[src/rtl/uart_rx.sv]
// 8N1 serial receiver: two-flop input synchroniser, mid-bit sampling FSM,
// one-cycle ready/frameError pulses and a registered busy flag.
module uart_rx #(
   parameter int CLKS_PER_BIT = 434
) (
   input  logic       clk,
   input  logic       reset,
   input  logic       rx,
   output logic [7:0] dataOut,
   output logic       ready,
   output logic       frameError,
   output logic       busy
);

   localparam int          HALF      = CLKS_PER_BIT / 2;
   localparam logic [15:0] HALF_LAST = 16'(HALF - 1);
   localparam logic [15:0] BIT_LAST  = 16'(CLKS_PER_BIT - 1);

   typedef enum logic [1:0] {
      IDLE,
      START,
      DATA,
      STOP
   } state_e;

   state_e      state_q, state_d;
   logic [15:0] cnt_q, cnt_d;
   logic [2:0]  idx_q, idx_d;
   logic [7:0]  shift_q, shift_d;
   logic [7:0]  data_q, data_d;
   logic        ready_q, ready_d;
   logic        ferr_q, ferr_d;
   logic        busy_q, busy_d;
   logic [1:0]  sync_q;
   logic        rx_sync;

   assign rx_sync = sync_q[1];

   // NOTE: state uses non-blocking assignments under an async reset so every
   // flop, including the shift register and synchroniser, has a defined value.
   always_ff @(posedge clk or posedge reset) begin
      if (reset) begin
         sync_q  <= 2'b11;
         state_q <= IDLE;
         cnt_q   <= '0;
         idx_q   <= '0;
         shift_q <= '0;
         data_q  <= '0;
         ready_q <= 1'b0;
         ferr_q  <= 1'b0;
         busy_q  <= 1'b0;
      end else begin
         sync_q  <= {sync_q[0], rx};
         state_q <= state_d;
         cnt_q   <= cnt_d;
         idx_q   <= idx_d;
         shift_q <= shift_d;
         data_q  <= data_d;
         ready_q <= ready_d;
         ferr_q  <= ferr_d;
         busy_q  <= busy_d;
      end
   end

   // NOTE: every comb output is defaulted first so no path infers a latch.
   always_comb begin
      state_d = state_q;
      cnt_d   = cnt_q;
      idx_d   = idx_q;
      shift_d = shift_q;
      data_d  = data_q;
      ready_d = 1'b0;
      ferr_d  = 1'b0;
      busy_d  = (state_q != IDLE);

      case (state_q)
         IDLE: begin
            cnt_d = '0;
            if (!rx_sync) state_d = START;
         end
         START: begin
            if (cnt_q == HALF_LAST) begin
               cnt_d = '0;
               if (!rx_sync) begin
                  state_d = DATA;
                  idx_d   = '0;
               end else begin
                  state_d = IDLE;
               end
            end else begin
               cnt_d = cnt_q + 16'd1;
            end
         end
         DATA: begin
            if (cnt_q == BIT_LAST) begin
               cnt_d          = '0;
               shift_d[idx_q] = rx_sync;
               if (idx_q == 3'd7) state_d = STOP;
               else               idx_d   = idx_q + 3'd1;
            end else begin
               cnt_d = cnt_q + 16'd1;
            end
         end
         STOP: begin
            // Leave at mid-stop-bit so an immediately following start bit is seen.
            if (cnt_q == BIT_LAST) begin
               cnt_d   = '0;
               state_d = IDLE;
               if (rx_sync) begin
                  data_d  = shift_q;
                  ready_d = 1'b1;
               end else begin
                  ferr_d = 1'b1;
               end
            end else begin
               cnt_d = cnt_q + 16'd1;
            end
         end
         default: state_d = IDLE;
      endcase
   end

   assign dataOut    = data_q;
   assign ready      = ready_q;
   assign frameError = ferr_q;
   assign busy       = busy_q;

endmodule
[config.mk]
export PLATFORM = ihp-sg13g2
export DESIGN_NAME = uart_rx
export DESIGN_NICKNAME = d
export VERILOG_FILES = /design/src/rtl/uart_rx.sv
export SDC_FILE = /design/constraint.sdc
export NUM_CORES = 1
export LEC_CHECK = 0
export ABC_CLOCK_PERIOD_IN_PS = 3400
export BUFFER_PORTS_ARGS = -buffer_cell sg13g2_buf_4
export CAP_MARGIN = 20
export CORE_UTILIZATION = 63
export DETAILED_ROUTE_END_ITERATION = 10
export PLACE_DENSITY = 0.86
export SKIP_LAST_GASP = 1
export SLEW_MARGIN = 20
export SYNTH_ARGS = -nofsm -noshare
export SYNTH_HDL_FRONTEND = slang
export SYNTH_SLANG_ARGS = --single-unit
[constraint.sdc]
create_clock -name clk -period 3.4 [get_ports clk]
set_clock_uncertainty 0.1 [all_clocks]
set_input_delay 0.68 -clock clk [delete_from_list [all_inputs] [get_ports clk]]
set_output_delay 0.68 -clock clk [all_outputs]
set_load 0.1 [all_outputs]
[ihp-sg13g2_excerpts/config.mk]
# Some lines of ihp-sg13g2/config.mk
# The design's config.mk overrides what is set with ?=.
export DONT_USE_CELLS += \
sg13g2_lgcp_1 \
sg13g2_sighold \
sg13g2_slgcp_1 \
sg13g2_dfrbp_2
export IO_PLACER_V ?= Metal2
export IO_PLACER_H ?= Metal3
export CORE_MARGIN ?= 17.5
export PLACE_DENSITY ?= 0.65
export MIN_ROUTING_LAYER    ?= Metal2
export MAX_ROUTING_LAYER    ?= Metal5
[ihp-sg13g2_excerpts/tech.lef]
# Some lines of ihp-sg13g2/lef/sg13g2_tech.lef
LAYER Metal2
  TYPE ROUTING ;
  DIRECTION VERTICAL ;
  PITCH 0.48 ;
  WIDTH 0.20 ;
END Metal2
LAYER Metal3
  TYPE ROUTING ;
  DIRECTION HORIZONTAL ;
  PITCH 0.42 ;
  WIDTH 0.20 ;
END Metal3
LAYER Metal4
  TYPE ROUTING ;
  DIRECTION VERTICAL ;
  PITCH 0.48 ;
  WIDTH 0.20 ;
END Metal4
LAYER Metal5
  TYPE ROUTING ;
  DIRECTION HORIZONTAL ;
  PITCH 0.42 ;
  WIDTH 0.20 ;
END Metal5
# Some lines of ihp-sg13g2/lef/sg13g2_stdcell.lef
SITE CoreSite
  CLASS CORE ;
  SIZE 0.48 BY 3.78 ;
END CoreSite
[ihp-sg13g2_excerpts/setRC.tcl]
# Some lines of ihp-sg13g2/setRC.tcl
# Resistance in kohm and capacitance in pF, per um of wire. Final timing uses extracted values instead.
set_layer_rc -layer Metal2 -resistance 2.53519E-03 -capacitance 1.69121E-04
set_layer_rc -layer Metal3 -resistance 1.54329E-03 -capacitance 1.82832E-04
set_layer_rc -layer Metal4 -resistance 6.31424E-04 -capacitance 1.66454E-04
set_layer_rc -layer Metal5 -resistance 6.84051E-04 -capacitance 8.57431E-05
set_wire_rc -signal -resistance 2.07259E-03 -capacitance 1.73072E-04
set_wire_rc -clock -resistance 2.48603E-03 -capacitance 1.44812E-04
[ihp-sg13g2_excerpts/cells.lib]
/* Excerpt of the cell library that the flow read, with its values unchanged. It holds, for a
   selection of cell families, the type with the most total area after synthesis. It also covers
   part of the worst setup path after synthesis. Some of that path's arcs have their delay table,
   with only the index points near the path's slews and loads. Of an arc's conditions, only those
   that set its delay on the path are kept. Other cells, attributes and tables are omitted. */
/* ihp-sg13g2/lib/sg13g2_stdcell_typ_1p20V_25C.lib */
library (sg13g2_stdcell_typ_1p20V_25C) {
  delay_model : table_lookup;
  capacitive_load_unit (1,pf);
  leakage_power_unit : "1pW";
  time_unit : "1ns";
  voltage_unit : "1V";
  nom_temperature : 25;
  nom_voltage : 1.2;
  operating_conditions (sg13g2_stdcell_typ_1p20V_25C) {
    process : 1;
    temperature : 25;
    voltage : 1.2;
  }
  lu_table_template (TIMING_DELAY_7x7ds1) {
    variable_1 : input_net_transition;
    variable_2 : total_output_net_capacitance;
  }
  cell (sg13g2_buf_8) {
    area : 23.5872;
    pin (X) {
      direction : "output";
      function : "A";
      timing () {
        related_pin : "A";
        timing_sense : positive_unate;
        timing_type : combinational;
        cell_fall (TIMING_DELAY_7x7ds1) {
          index_1 ("0.0186, 0.0966");
          index_2 ("0.001, 0.1872");
          values ( \
            "0.0630408, 0.128584", \
            "0.100198, 0.166951" \
          );
        }
      }
    }
    pin (A) {
      direction : "input";
      capacitance : 0.00856578;
      rise_capacitance : 0.00870885;
      fall_capacitance : 0.00842272;
    }
  }
  cell (sg13g2_dfrbpq_1) {
    area : 48.9888;
    cell_leakage_power : 510.516;
    pin (Q) {
      direction : "output";
      function : "IQ";
      timing () {
        related_pin : "CLK";
        timing_sense : non_unate;
        timing_type : rising_edge;
        cell_fall (TIMING_DELAY_7x7ds1) {
          index_1 ("0.0186, 0.0966, 0.174");
          index_2 ("0.001, 0.0234");
          values ( \
            "0.154285, 0.209118", \
            "0.191894, 0.246853", \
            "0.217177, 0.272107" \
          );
        }
      }
    }
    pin (CLK) {
      direction : "input";
      capacitance : 0.00276968;
      rise_capacitance : 0.00296935;
      fall_capacitance : 0.00253673;
    }
    pin (D) {
      direction : "input";
      capacitance : 0.00141962;
      rise_capacitance : 0.00140953;
      fall_capacitance : 0.00142972;
    }
    pin (RESET_B) {
      direction : "input";
      capacitance : 0.00508666;
      rise_capacitance : 0.00509659;
      fall_capacitance : 0.00507838;
    }
    ff (IQ,IQN) {
      clear : "RESET_B'";
      clocked_on : "CLK";
      next_state : "D";
    }
  }
  cell (sg13g2_mux2_1) {
    area : 18.144;
    cell_leakage_power : 246.339;
    pin (X) {
      direction : "output";
      function : "(!S*A0)+(S*A1)";
      timing () {
        related_pin : "S";
        timing_sense : negative_unate;
        timing_type : combinational;
        when : "(A0 * !A1)";
        cell_fall (TIMING_DELAY_7x7ds1) {
          index_1 ("0.0186, 0.0966, 0.174");
          index_2 ("0.001, 0.0234");
          values ( \
            "0.138607, 0.204684", \
            "0.171992, 0.237997", \
            "0.193266, 0.259153" \
          );
        }
      }
    }
    pin (A0) {
      direction : "input";
      capacitance : 0.00278055;
      rise_capacitance : 0.00282301;
      fall_capacitance : 0.00273808;
    }
    pin (A1) {
      direction : "input";
      capacitance : 0.00288461;
      rise_capacitance : 0.0029269;
      fall_capacitance : 0.00284232;
    }
    pin (S) {
      direction : "input";
      capacitance : 0.00505031;
      rise_capacitance : 0.00509659;
      fall_capacitance : 0.00500403;
    }
  }
  cell (sg13g2_nand4_1) {
    area : 10.8864;
    pin (Y) {
      direction : "output";
      function : "!(A*B*C*D)";
      timing () {
        related_pin : "C";
        timing_sense : negative_unate;
        timing_type : combinational;
        cell_fall (TIMING_DELAY_7x7ds1) {
          index_1 ("0.0966, 0.174, 0.3294");
          index_2 ("0.001, 0.0234");
          values ( \
            "0.10484, 0.287102", \
            "0.122763, 0.31317", \
            "0.149237, 0.359991" \
          );
        }
      }
    }
    pin (A) {
      direction : "input";
      capacitance : 0.00287103;
      rise_capacitance : 0.00290247;
      fall_capacitance : 0.00283958;
    }
    pin (B) {
      direction : "input";
      capacitance : 0.00301034;
      rise_capacitance : 0.00310698;
      fall_capacitance : 0.00291369;
    }
    pin (C) {
      direction : "input";
      capacitance : 0.00302907;
      rise_capacitance : 0.00313842;
      fall_capacitance : 0.00291972;
    }
    pin (D) {
      direction : "input";
      capacitance : 0.00299934;
      rise_capacitance : 0.00312127;
      fall_capacitance : 0.00287742;
    }
  }
  cell (sg13g2_nor2_1) {
    area : 7.2576;
    cell_leakage_power : 82.9235;
    pin (Y) {
      direction : "output";
      function : "!(A+B)";
    }
    pin (A) {
      direction : "input";
      capacitance : 0.00304068;
      rise_capacitance : 0.00301218;
      fall_capacitance : 0.00306918;
    }
    pin (B) {
      direction : "input";
      capacitance : 0.00291906;
      rise_capacitance : 0.00299277;
      fall_capacitance : 0.00284534;
    }
  }
  cell (sg13g2_nor4_2) {
    area : 21.7728;
    pin (Y) {
      direction : "output";
      function : "!(A+B+C+D)";
      timing () {
        related_pin : "A";
        timing_sense : negative_unate;
        timing_type : combinational;
        cell_rise (TIMING_DELAY_7x7ds1) {
          index_1 ("0.0186, 0.0966");
          index_2 ("0.001, 0.0468, 0.078");
          values ( \
            "0.111204, 0.386114, 0.570494", \
            "0.13666, 0.41212, 0.597162" \
          );
        }
      }
      timing () {
        related_pin : "C";
        timing_sense : negative_unate;
        timing_type : combinational;
        cell_rise (TIMING_DELAY_7x7ds1) {
          index_1 ("0.0186, 0.0966");
          index_2 ("0.001, 0.0468, 0.078");
          values ( \
            "0.0914896, 0.366506, 0.550948", \
            "0.115165, 0.392629, 0.577629" \
          );
        }
      }
    }
    pin (A) {
      direction : "input";
      capacitance : 0.00575888;
      rise_capacitance : 0.00569235;
      fall_capacitance : 0.0058254;
    }
    pin (B) {
      direction : "input";
      capacitance : 0.00571716;
      rise_capacitance : 0.00569981;
      fall_capacitance : 0.0057345;
    }
    pin (C) {
      direction : "input";
      capacitance : 0.00567206;
      rise_capacitance : 0.00570015;
      fall_capacitance : 0.00564397;
    }
    pin (D) {
      direction : "input";
      capacitance : 0.00553397;
      rise_capacitance : 0.00571868;
      fall_capacitance : 0.00534926;
    }
  }
  cell (sg13g2_or2_2) {
    area : 10.8864;
    pin (X) {
      direction : "output";
      function : "(A+B)";
      timing () {
        related_pin : "A";
        timing_sense : positive_unate;
        timing_type : combinational;
        cell_fall (TIMING_DELAY_7x7ds1) {
          index_1 ("0.0966, 0.174, 0.3294, 0.6408");
          index_2 ("0.001, 0.0468, 0.078");
          values ( \
            "0.151225, 0.230196, 0.268125", \
            "0.174911, 0.254961, 0.293035", \
            "0.212216, 0.295897, 0.334406", \
            "0.266902, 0.357146, 0.396738" \
          );
        }
      }
    }
    pin (A) {
      direction : "input";
      capacitance : 0.00245609;
      rise_capacitance : 0.00244437;
      fall_capacitance : 0.00246782;
    }
    pin (B) {
      direction : "input";
      capacitance : 0.00228363;
      rise_capacitance : 0.00233603;
      fall_capacitance : 0.00223122;
    }
  }
  cell (sg13g2_xnor2_1) {
    area : 14.5152;
    cell_leakage_power : 194.767;
    pin (Y) {
      direction : "output";
      function : "!(A^B)";
    }
    pin (A) {
      direction : "input";
      capacitance : 0.00562179;
      rise_capacitance : 0.00565498;
      fall_capacitance : 0.0055886;
    }
    pin (B) {
      direction : "input";
      capacitance : 0.00508831;
      rise_capacitance : 0.00510961;
      fall_capacitance : 0.00506701;
    }
  }
}
Use of the excerpt's cells after synthesis
Instances and area: dfrbpq_1 (count 42, total area 2057.5 sq um); mux2_1 (count 20, total area 362.9 sq um); nor2_1 (count 27, total area 196.0 sq um); xnor2_1 (count 9, total area 130.6 sq um); nor4_2 (count 4, total area 87.1 sq um); buf_8 (count 3, total area 70.8 sq um); nand4_1 (count 6, total area 65.3 sq um); or2_2 (count 1, total area 10.9 sq um); other types (15) (count 75, total area 638.6 sq um); all cells (count 187, total area 3619.7 sq um).

Cell delays on the worst setup path before layout
Ideal clock, no wire load.

Kind: reg-to-reg. Clock arrival at the launching flip-flop: 0.0000 ns.

Arcs: dfrbpq_1 (timing arc CLK to Q, edges rise to fall, slew at the input 0.0000 ns, load 0.0196 pF, arc delay 0.1908 ns, arrival at the output 0.1908 ns); nor4_2 (timing arc A to Y, edges fall to rise, slew at the input 0.0677 ns, load 0.0062 pF, arc delay 0.1587 ns, arrival at the output 0.3495 ns); nand4_1 (timing arc C to Y, edges rise to fall, slew at the input 0.1168 ns, load 0.0147 pF, arc delay 0.2221 ns, arrival at the output 0.5716 ns); or2_2 (timing arc A to X, edges fall to fall, slew at the input 0.1969 ns, load 0.0143 pF, arc delay 0.2038 ns, arrival at the output 0.7753 ns); buf_8 (timing arc A to X, edges fall to fall, slew at the input 0.0525 ns, load 0.0385 pF, arc delay 0.0925 ns, arrival at the output 0.8678 ns); nor4_2 (timing arc C to Y, edges fall to rise, slew at the input 0.0309 ns, load 0.0051 pF, arc delay 0.1199 ns, arrival at the output 0.9877 ns); mux2_1 (timing arc S to X, edges rise to fall, slew at the input 0.1146 ns, load 0.0014 pF, arc delay 0.1782 ns, arrival at the output 1.1659 ns).

Arrival time: 1.1659 ns. Required time: 3.1783 ns. Slack: 2.0124 ns.

==> results.md <==
- Clk pin slew, worst setup/hold paths: 0.05 ns
- CTS tree: built
- Max cap viols: 0
- Worst r2r dst: dataOut[6]
- Setup violators final: 0
- Critical R2R Launch: cnt_q[1]
- Post-route DRC: 0
- Crit path kind: reg -> reg
- CP max-delay cell: nand4_1
- Inst Count DP: 205
- Mapped Cells: 187
- Hold Fails Final Rpt: 0
- CTS H-tree lvls: 3
- RSZ-0062 raised after global routing: no
- Status: finished clean
- Beginning of the worst hold path: sync_q[0]
- Non-Filler Instances: 220
- Die Height: 111 um
- Net Count, Synth: 190
- Total die area: 0.0123 sq mm
- Final ANT Viol Nets: 0
- Crit start category: flip-flop
- CP Max Fanout: 8
- Total negative setup slack: 0 ns
- Worst-path cell chain: nor4_2 > nand4_1 > or2_2 > buf_1 > nor2_2 > mux2_1
- Post-DR vias/cell: 6.44
- First-pass GRT wire length: 8990 um
- Pwr dens: 256 mW/mm^2
- Pwr Total: 1.01 mW
- Register bit total from synthesis: 42
- Port bufs: 13
- DP Worst Slack: 1.66 ns
- Cell with the most instances after synthesis: dfrbpq_1
- Fill cells: 218
- Multi-input gate area: 0.00140 sq mm
- Num rows: 19
- Max clock buf depth: 2
- Final instance area: 0.00396 sq mm
- Top cell type by total area after synthesis: dfrbpq_1
- Syn_area_per_cell: 19.4 sq um
- Vias: 1416
- Leak: 116 nW
- VDD IR max: 3230 uV
- Top cells by count, synth: dfrbpq_1 (42), nor2_1 (27), mux2_1 (20)
- Drt wl/cell: 24.6 um
- Initial Utilization: 0.669
- Yosys warns: 1
- Fin Hold WS: 0.101 ns
- Synth top area share: 0.568
- WP buf/inv: 1
- Slew @ Worst Pin: 0.500 ns
- Layout area overhead: 9.37%
- Clk sink count: 42
- Routed wire length: 5420 um
- Crit path time final: 1.78 ns
- DIE WIDTH: 111 um
- Gr ovfl total: 0
- Layout cell share with drive strength beyond 1: 0.127
- Largest net degree at the start of global routing: 9
- Synth top area cells: dfrbpq_1 (57%), mux2_1 (10%), nor2_1 (5.4%), xnor2_1 (3.6%), nand2_1 (2.4%)
- Peak Freq: 562 MHz
- Worst min-delay path class: reg -> reg
- Hold Path Stages: 0
- Final nets: 219
- CP delay by family, top: simple AND/OR/NAND/NOR gates
- Final Util: 0.731
- Vias in the first global route: 1460
- Kind of end point of the critical path: flip-flop
- ANT cells: 0
- GRT Overall Usage: 0.0665
- Post-CTS setup buffer count: 0
- Placed inst area: 0.00380 sq mm
- Reg-to-reg slack, setup: 1.62 ns
- Inserted Clock Buffers: 9
- R2r worst-path depth: 6
- Max Transition Viols Final: 0
- Max-fanout violation count: 0
- Worst-Skew Late Latency: 0.22 ns
- First-pass detailed-route iteration total: 4
- Core area: 0.00541 sq mm
- Slew HR: 0.801
- Placer congestion estimate: 0.439
- Final period utilization: 0.524
- CP required: 3.40 ns
- Worst min-delay path endpoint: sync_q[1]
- Hold buffers post-CTS: 0
- Initial antenna violation count: 0
- # Taps: 0
- Seq/Total Area, Yosys: 0.568
- Register Area: 0.00206 sq mm
- Synth unique cells: 23
- PostCTS Resize Cnt: 0
- Root Buffer: buf_4
- CP peak stage delay: 0.29 ns
- DP HPWL: 4250 um
- Syn Std Cell Area: 0.00362 sq mm
- CP arrival: 1.78 ns
- Num ports: 14
- Initial DRC Count: 96
- Main flop type after synthesis: dfrbpq_1
- Worst setup margin: 1.62 ns
## metal layers
layer   global-route usage  routed length, um
Metal5                   0                  0
Metal2               0.179               2970
Metal4                   0                178
Metal3              0.0977               2270
## how the worst max path moves through the flow
stage,start,end,slack [ns],depth (start not counted)
after global routing,cnt_q[1],dataOut[6],1.54,6
after CTS,cnt_q[1],dataOut[6],1.64,6
after detailed placement,cnt_q[1],dataOut[6],1.66,6
after floorplan,reset,busy,1.68,1
final,cnt_q[1],dataOut[6],1.62,6
after global placement,reset,sync_q[0],1.78,4
## logic make-up (layout without fill, tap and decap cells)
kind of cell           after synthesis  after routing  share of synthesized area
AND/OR/NAND/NOR                     81             81                      0.204
flip-flops                          42             42                      0.568
multiplexers                        20             20                      0.100
buffers and inverters               20             53                     0.0461
XOR/XNOR                            14             14                     0.0561
AO/OA/AOI/OAI                       10             10                     0.0256
## where the power goes
part | internal, mW | switching (mW) | total (mW)
Sequential | 0.705 | 0.0249 | 0.730
Clock | 0.102 | 0.109 | 0.211
Combinational | 0.0304 | 0.0404 | 0.0708
Total | 0.838 | 0.174 | 1.01
## flip-flops by register name, summed over array words and instances (netlist names)
| signal | count |
|---|---|
| frameError | 1 |
| idx_q | 3 |
| busy | 1 |
| shift_q | 8 |
| sync_q | 2 |
| dataOut | 8 |
| cnt_q | 16 |
| ready | 1 |
| state_q | 2 |
## cells in the final DEF (no fill, tap or decap), types with 5 or more instances in the layout
cell type  instances
xnor2_1            9
buf_1             10
mux2_1            20
nand3_1            7
buf_4             22
nor2b_1            5
inv_1             21
dfrbpq_1          42
nor3_1             8
nand4_1            6
xor2_1             5
nor2_1            27
nand2_1           12
o21ai_1            7
## worst reg2reg max path, stage delays in order, from the launching register on
cell and delay, ns:
dfrbpq_1 0.22, nor4_2 0.18, nand4_1 0.30, or2_2 0.24
buf_1 0.16, nor2_2 0.24, mux2_1 0.23
## layout make-up
class,instances,share of cell area
timing repair buffer,23,0.0660
sequential,42,0.520
multi-input combinational,125,0.352
clock inverter,6,0.00825
inverter,15,0.0206
clock buffer,9,0.0330
No activity file was read; power rests on OpenSTA's default activity.
